## src/rtl/event_encoder8_3.sv

```systemverilog
// Sequential 8-to-3 event encoder: captures request pulses into a pending set and
// hands out one fixed-priority index per captured event over a valid/ready port.
module event_encoder8_3 #(
  parameter bit MSB_FIRST = 1'b1
) (
  input  logic       clk,
  input  logic       rst,
  input  logic       e,
  input  logic [7:0] req,
  output logic [2:0] out_code,
  output logic       out_valid,
  input  logic       out_ready,
  output logic [7:0] pending,
  output logic       ovf,
  output logic       idle
);

  logic [7:0] pending_q, pending_d;
  logic [2:0] out_code_q, out_code_d;
  logic       out_valid_q, out_valid_d;
  logic       ovf_q, ovf_d;

  logic       load;
  logic       have_pend;
  logic [2:0] sel;
  logic [7:0] clr_mask;
  logic [7:0] req_eff;
  logic [7:0] held_mask;

  // Later loop iterations overwrite earlier ones, so the scan direction sets the winner.
  function automatic logic [2:0] prio_idx(input logic [7:0] v);
    logic [2:0] idx;
    idx = 3'd0;
    if (MSB_FIRST) begin
      for (int i = 0; i < 8; i++) begin
        if (v[i]) idx = 3'(i);
      end
    end else begin
      for (int i = 7; i >= 0; i--) begin
        if (v[i]) idx = 3'(i);
      end
    end
    return idx;
  endfunction

  function automatic logic [7:0] onehot(input logic [2:0] idx);
    return 8'b0000_0001 << idx;
  endfunction

  always_comb begin
    load      = !out_valid_q || out_ready;
    have_pend = |pending_q;
    sel       = prio_idx(pending_q);
    clr_mask  = (load && have_pend) ? onehot(sel) : 8'h00;
    req_eff   = e ? 8'h00 : req;
    // A code sitting in the output and not taken this cycle still counts as outstanding.
    held_mask = (out_valid_q && !out_ready) ? onehot(out_code_q) : 8'h00;

    pending_d   = (pending_q & ~clr_mask) | req_eff;
    ovf_d       = ovf_q | (|(req_eff & ((pending_q & ~clr_mask) | held_mask)));
    out_valid_d = load ? have_pend : out_valid_q;
    out_code_d  = (load && have_pend) ? sel : out_code_q;
  end

  always_ff @(posedge clk) begin
    if (rst) begin
      pending_q   <= 8'h00;
      out_code_q  <= 3'd0;
      out_valid_q <= 1'b0;
      ovf_q       <= 1'b0;
    end else begin
      pending_q   <= pending_d;
      out_code_q  <= out_code_d;
      out_valid_q <= out_valid_d;
      ovf_q       <= ovf_d;
    end
  end

  assign pending   = pending_q;
  assign out_code  = out_code_q;
  assign out_valid = out_valid_q;
  assign ovf       = ovf_q;
  assign idle      = (pending_q == 8'h00) && !out_valid_q;

endmodule

```

## config.mk

```make
export PLATFORM = ihp-sg13g2
export DESIGN_NAME = event_encoder8_3
export DESIGN_NICKNAME = d
export VERILOG_FILES = /design/src/rtl/event_encoder8_3.sv
export SDC_FILE = /design/constraint.sdc
export NUM_CORES = 1
export LEC_CHECK = 0
export ABC_AREA = 1
export BUFFER_PORTS_ARGS = -buffer_cell sg13g2_buf_2
export CORE_MARGIN = 22
export CORE_UTILIZATION = 29
export DETAILED_ROUTE_END_ITERATION = 10
export PLACE_DENSITY_LB_ADDON = 0.05
export SLEW_MARGIN = 5
export SYNTH_ARGS = -nofsm -noshare
export SYNTH_HDL_FRONTEND = slang
export SYNTH_SLANG_ARGS = --single-unit
```

## constraint.sdc

```tcl
create_clock -name clk -period 1.5 [get_ports clk]
set_clock_uncertainty 0.15 [all_clocks]
set_input_delay 0.15 -clock clk [delete_from_list [all_inputs] [get_ports clk]]
set_output_delay 0.15 -clock clk [all_outputs]
set_load 0.02 [all_outputs]
```

==> impl_metrics.env, run 1 <==
export IMPL_outcome="completed"
export IMPL_startpoint="pending[6]"
export IMPL_rr_worst_depth=12
export IMPL_viasPerCell=4.92
export IMPL_diodes=0
export IMPL_tightest_slew_ps=216
export IMPL_reg2reg_to="ovf"
export IMPL_synth_area_leaders="dfrbpq_1, nand2_1, a21oi_1, nand2_2, inv_1"
export IMPL_cp_required_ps=1200
export IMPL_grt_pass1_wl_um=5700
export IMPL_fmax_mhz=737
export IMPL_first_pass_iters=3
export IMPL_synth_seq_cells=13
export IMPL_critPathTopFamily="simple AND/OR/NAND/NOR gates"
export IMPL_finalWirelength_um=3620
export IMPL_min_period_ps=1360
export IMPL_yosysSeqAreaShare=0.398
export IMPL_ff2ff_setup_slack_ps=150
export IMPL_worstPathMaxFanout=4
export IMPL_pwr_share_comb=0.225
export IMPL_nFillCells=386
export IMPL_multi_input_area_um2=865
export IMPL_port_buffers=25
export IMPL_core_area_um2=5310
export IMPL_grt_usage=0.0378
export IMPL_clk_pin_slew_worst_paths_ps=50
export IMPL_io_pins=26
export IMPL_max_clock_path_buffers=2
export IMPL_cp_depth=5
export IMPL_seqPwrFrac=0.599
export IMPL_reg2reg_from="pending[6]"
export IMPL_synth_top_area_cell="dfrbpq_1"
export IMPL_rsz0062_at_grt="no"
export IMPL_total_leakage_power_nw=209
export IMPL_start_kind="flop"
export IMPL_grt_max_degree=9
export IMPL_syn_to_final_growth_pct=23.7
export IMPL_via_count=832
export IMPL_maxCapViolCount=0
export IMPL_final_hold_viol_count=0
export IMPL_antenna_found_initial=0
export IMPL_root_buffer="buf_4"
export IMPL_switching_share=0.251
export IMPL_crit_path_end_kind="output pin"
export IMPL_final_cell_mix="nand2_1, buf_2, inv_1"
export IMPL_critPathKind="flop to output pin"
export IMPL_critPathArrivalTime_ps=1060
export IMPL_clk_latency_ps=180
export IMPL_ys_types=19
export IMPL_htreeDepth=1
export IMPL_cts_buffers=3
export IMPL_die_area_um2=14000
export IMPL_cp_endpoint="idle"
export IMPL_path_buf_inv=1
export IMPL_p_per_area_nw_per_um2=445
export IMPL_first_global_vias=931
export IMPL_synth_cells=127
export IMPL_die_h_um=118
export IMPL_switchingPower_mw=0.221
export IMPL_cts_tree="done"
export IMPL_drt_metal2_wl_um=2040
export IMPL_rows=19
export IMPL_wl_metal4_um=10
export IMPL_drc_errors=0
export IMPL_whs_ps=10.4
export IMPL_syn_area_per_cell_um2=12.6
export IMPL_final_antenna_net_count=0
export IMPL_wl_metal3_um=1570
export IMPL_netlist_area_um2=1600
export IMPL_cts_sinks=13
export IMPL_slew_headroom=0.914
export IMPL_ir_worst_vdd_mv=2.10
export IMPL_hp_class="input port to flop"
export IMPL_tapCellCount=0
export IMPL_power_internal_mw=0.659
export IMPL_seqCellArea_um2=637
export IMPL_nNetsFinal=182
export IMPL_critPathSlowestCell="dfrbpq_1"
export IMPL_finalCritPeriodShare=0.905
export IMPL_cpPeakStageDelay_ps=220
export IMPL_crit_chain="nor2_2 > nand2_2 > nor3_1 > nor2b_1 > buf_2"
export IMPL_routabilityCongestion=0.491
export IMPL_start_util=0.301
export IMPL_postCtsSetupRepairBufs=0
export IMPL_setup_viol=0
export IMPL_drv_slew=0
export IMPL_synth_top_area_frac=0.398
export IMPL_yosysWarnings=1
export IMPL_p_clk_frac=0.176
export IMPL_grt_overflow_total=0
export IMPL_final_common_cell="nand2_1"
export IMPL_dpl_hpwl_um=3100
export IMPL_whs_path_depth=3
export IMPL_setup_tns_final_ps=0
export IMPL_die_x_um=118
export IMPL_drtIter0Drc=52
export IMPL_wl_per_cell_um=21.4
export IMPL_fanout_violations=0
export IMPL_layout_drive_gt1_share=0.278
[synthesized netlist by cell type]
cell type / instances
nor2b_2: 1
inv_1: 15
nor2_2: 4
nor2_1: 6
tiehi: 1
nand2_2: 10
a21oi_2: 1
a21oi_1: 14
nor3_2: 1
nand4_1: 2
nand2b_1: 9
nor2b_1: 4
buf_1: 1
o21ai_1: 2
dfrbpq_1: 13
nand2b_2: 2
nor3_1: 1
nand2_1: 33
nand3_1: 7
[how the worst min path moves through the flow]
| stage | to | startpoint | slack, ps |
|---|---|---|---|
| after floorplan | pending[0] | req[0] | 120 |
| after global placement | pending[0] | pending[0] | 170 |
| after detailed placement | pending[0] | pending[0] | 170 |
| after CTS | pending[4] | req[4] | 7 |
| after global routing | pending[4] | req[4] | 7 |
| final | pending[4] | req[4] | 10 |
[flip-flops by register name, summed over array words and instances, names as in the netlist]
name and cells:
pending 8, out_valid 1, ovf 1, out_code 3
[power groups by stage]
stage	Combinational, mW	Sequential (mW)	Clock [mW]
finish	0.198	0.527	0.155
global route	0.221	0.530	0.175
CTS	0.201	0.528	0.163
detailed placement	0.199	0.534	0
global placement	0.199	0.533	0
floorplan	0.117	0.546	0
[tightest hold or removal path, cell delays in order]
cell     delay, ps
buf_2           60
nand2_1         40
a21oi_1         60
[cells by family (layout without fill, tap and decap cells)]
family	after synthesis	in the layout	share of synthesized area
other	1	13	0.00454
AOI/OAI and AO/OA	17	17	0.0999
DFF	13	13	0.398
buffers and inverters	16	46	0.0556
and+or+nand+nor	80	80	0.442
[what timing repair did]
action | 4_1_cts | 5_1_grt
hold buffers | 1 | 0
gates resized for setup | 0 | 0
hold endpoints to repair | 4 | 0
[layer usage]
| metal | share of wire | track usage |
|---|---|---|
| Metal5 | 0 | 0 |
| Metal2 | 0.56 | 0.0995 |
| Metal3 | 0.43 | 0.0569 |
| Metal4 | 0.0028 | 0 |
[per-stage QoR]
step	cells	power (mW)	setup slack, ps	area [um2]	utilization
finish	169	0.880	143	1980	0.373
global route	169	0.926	46.2	1980	0.373
CTS	169	0.891	145	1980	0.373
detailed placement	164	0.733	166	1910	0.360
global placement	164	0.732	177	1910	0.360
floorplan	139	0.663	269	1690	-
[area by class of cell]
| type | count | area share |
|---|---|---|
| flip-flops and latches | 13 | 0.322 |
| repair buffers | 27 | 0.127 |
| tie cells | 13 | 0.0477 |
| clock inverters | 1 | 0.00275 |
| multi-input cells | 97 | 0.438 |
| inverters | 15 | 0.0413 |
| clock buffers | 3 | 0.0220 |
(Power assumes the default switching activity.)
==> run 2, diff against run 1 <==
--- a/config.mk
+++ b/config.mk
@@ -11,6 +11,7 @@
 export CORE_UTILIZATION = 29
 export DETAILED_ROUTE_END_ITERATION = 10
 export PLACE_DENSITY_LB_ADDON = 0.05
+export RECOVER_POWER = 25
 export SLEW_MARGIN = 5
 export SYNTH_ARGS = -nofsm -noshare
 export SYNTH_HDL_FRONTEND = slang
==> run 2 against run 1 <==
Hold slack barely moved. Register-to-register slack about the same. Combinational power about the same. Critical path depth unchanged. Design area fell by 0.55%. Fmax is essentially flat. Total power fell by 0.37%. Final cell count unchanged. Via count grew 0.12%. Non-clock buffer count unchanged. Global-route usage unchanged. Core utilization shrank 0.20 points. Critical endpoint unchanged.
==> impl_metrics.env, run 2 (same netlist as run 1, synthesis figures left out) <==
export IMPL_tapCellCount=0
export IMPL_outcome="completed"
export IMPL_die_area_um2=14000
export IMPL_cp_required_ps=1200
export IMPL_postCtsSetupRepairBufs=0
export IMPL_largest_reg_flops=8
export IMPL_grt_usage=0.0378
export IMPL_grt_max_degree=9
export IMPL_die_h_um=118
export IMPL_final_cell_area_um2=1970
export IMPL_routabilityCongestion=0.491
export IMPL_dp_slack_ps=166
export IMPL_max_clock_path_buffers=2
export IMPL_antenna_found_initial=0
export IMPL_cts_tree="done"
export IMPL_hp_class="input port to flop"
export IMPL_io_pins=26
export IMPL_die_x_um=118
export IMPL_final_antenna_net_count=0
export IMPL_cpPeakStageDelay_ps=220
export IMPL_finalWirelength_um=3620
export IMPL_post_cts_resize_count=0
export IMPL_drtIter0Drc=52
export IMPL_rows=19
export IMPL_critPathSlowestCell="dfrbpq_1"
export IMPL_cts_sinks=13
export IMPL_fmax_mhz=737
export IMPL_setup_tns_final_ps=0
export IMPL_first_global_vias=931
export IMPL_htreeDepth=1
export IMPL_grt_overflow_total=0
export IMPL_start_util=0.301
export IMPL_total_leakage_power_nw=209
export IMPL_first_pass_iters=3
export IMPL_slew_headroom=0.914
export IMPL_worstPathMaxFanout=4
export IMPL_drc_errors=0
export IMPL_final_cell_mix="nand2_1, buf_2, inv_1"
export IMPL_root_buffer="buf_4"
export IMPL_clk_pin_slew_worst_paths_ps=50
export IMPL_reg2reg_from="pending[6]"
export IMPL_fin_util=0.370
export IMPL_crit_path_end_kind="output pin"
export IMPL_holdBufCountCts=1
export IMPL_drv_slew=0
export IMPL_finalCritPeriodShare=0.905
export IMPL_min_delay_start="req[4]"
export IMPL_tightest_slew_ps=216
export IMPL_critPathArrivalTime_ps=1060
export IMPL_startpoint="pending[6]"
export IMPL_ir_worst_vdd_mv=2.10
export IMPL_core_area_um2=5310
export IMPL_viasPerCell=4.93
export IMPL_via_count=833
export IMPL_p_per_area_nw_per_um2=446
export IMPL_start_kind="flop"
export IMPL_syn_to_final_growth_pct=23.0
export IMPL_maxCapViolCount=0
export IMPL_dpl_hpwl_um=3100
export IMPL_nNetsFinal=182
export IMPL_layout_drive_gt1_share=0.243
export IMPL_cts_buffers=3
export IMPL_diodes=0
export IMPL_fanout_violations=0
export IMPL_final_common_cell="nand2_1"
export IMPL_wl_per_cell_um=21.4
export IMPL_port_buffers=25
export IMPL_critPathKind="flop to output pin"
export IMPL_crit_chain="nor2_2 > nand2_2 > nor3_1 > nor2b_1 > buf_2"
export IMPL_min_period_ps=1360
export IMPL_final_hold_viol_count=0
export IMPL_final_setup_worst_slack_ps=143
export IMPL_grt_pass1_wl_um=5700
export IMPL_setup_viol=0
export IMPL_clk_latency_ps=180
export IMPL_rsz0062_at_grt="no"
export IMPL_place_area_um2=1910
[run 2: cell types whose count changed in the layout (fill, tap and decap cells not counted)]
cell	change
buf_2	-6
buf_1	+6
[run 2: worst paths after layout]
check	to	slack [ps]	cells after the start
min reg2reg	pending[0]	190	2
min	pending[4]	10	3
max	idle	140	5
max reg2reg	ovf	150	12
[run 2: worst max-delay path: cells and delay by family, from the launching register on]
| family | cells | cell delay (ps) |
|---|---|---|
| DFF | 1 | 220 |
| buffers and inverters | 1 | 110 |
| and+or+nand+nor | 4 | 540 |
[run 2: routing by layer]
metal | vias up | global-route usage | wire length, um
Metal5 | - | 0 | 0
Metal4 | 0 | 0 | 10
Metal3 | 4 | 0.0569 | 1570
Metal2 | 348 | 0.0995 | 2040
Metal1 | 481 | - | -
[run 2: layout make-up]
class / instances / area, um2
multi-input cells: 97 / 865
repair buffers: 27 / 240
clock inverters: 1 / 5.44
inverters: 15 / 81.6
tie cells: 13 / 94.3
flip-flops and latches: 13 / 637
fillers: 389 / 3340
clock buffers: 3 / 43.5
[run 2: power breakdown]
part	internal, mW	switching [mW]
clock	0.0760	0.0791
sequential	0.506	0.0214
combinational	0.0750	0.120
[run 2: stage by stage]
step                hold WS (ps)  cells  total power, mW
floorplan                    124    139            0.663
global placement             168    164            0.732
detailed placement           175    164            0.733
CTS                         7.31    169            0.891
global route                7.32    169            0.923
finish                      10.4    169            0.877
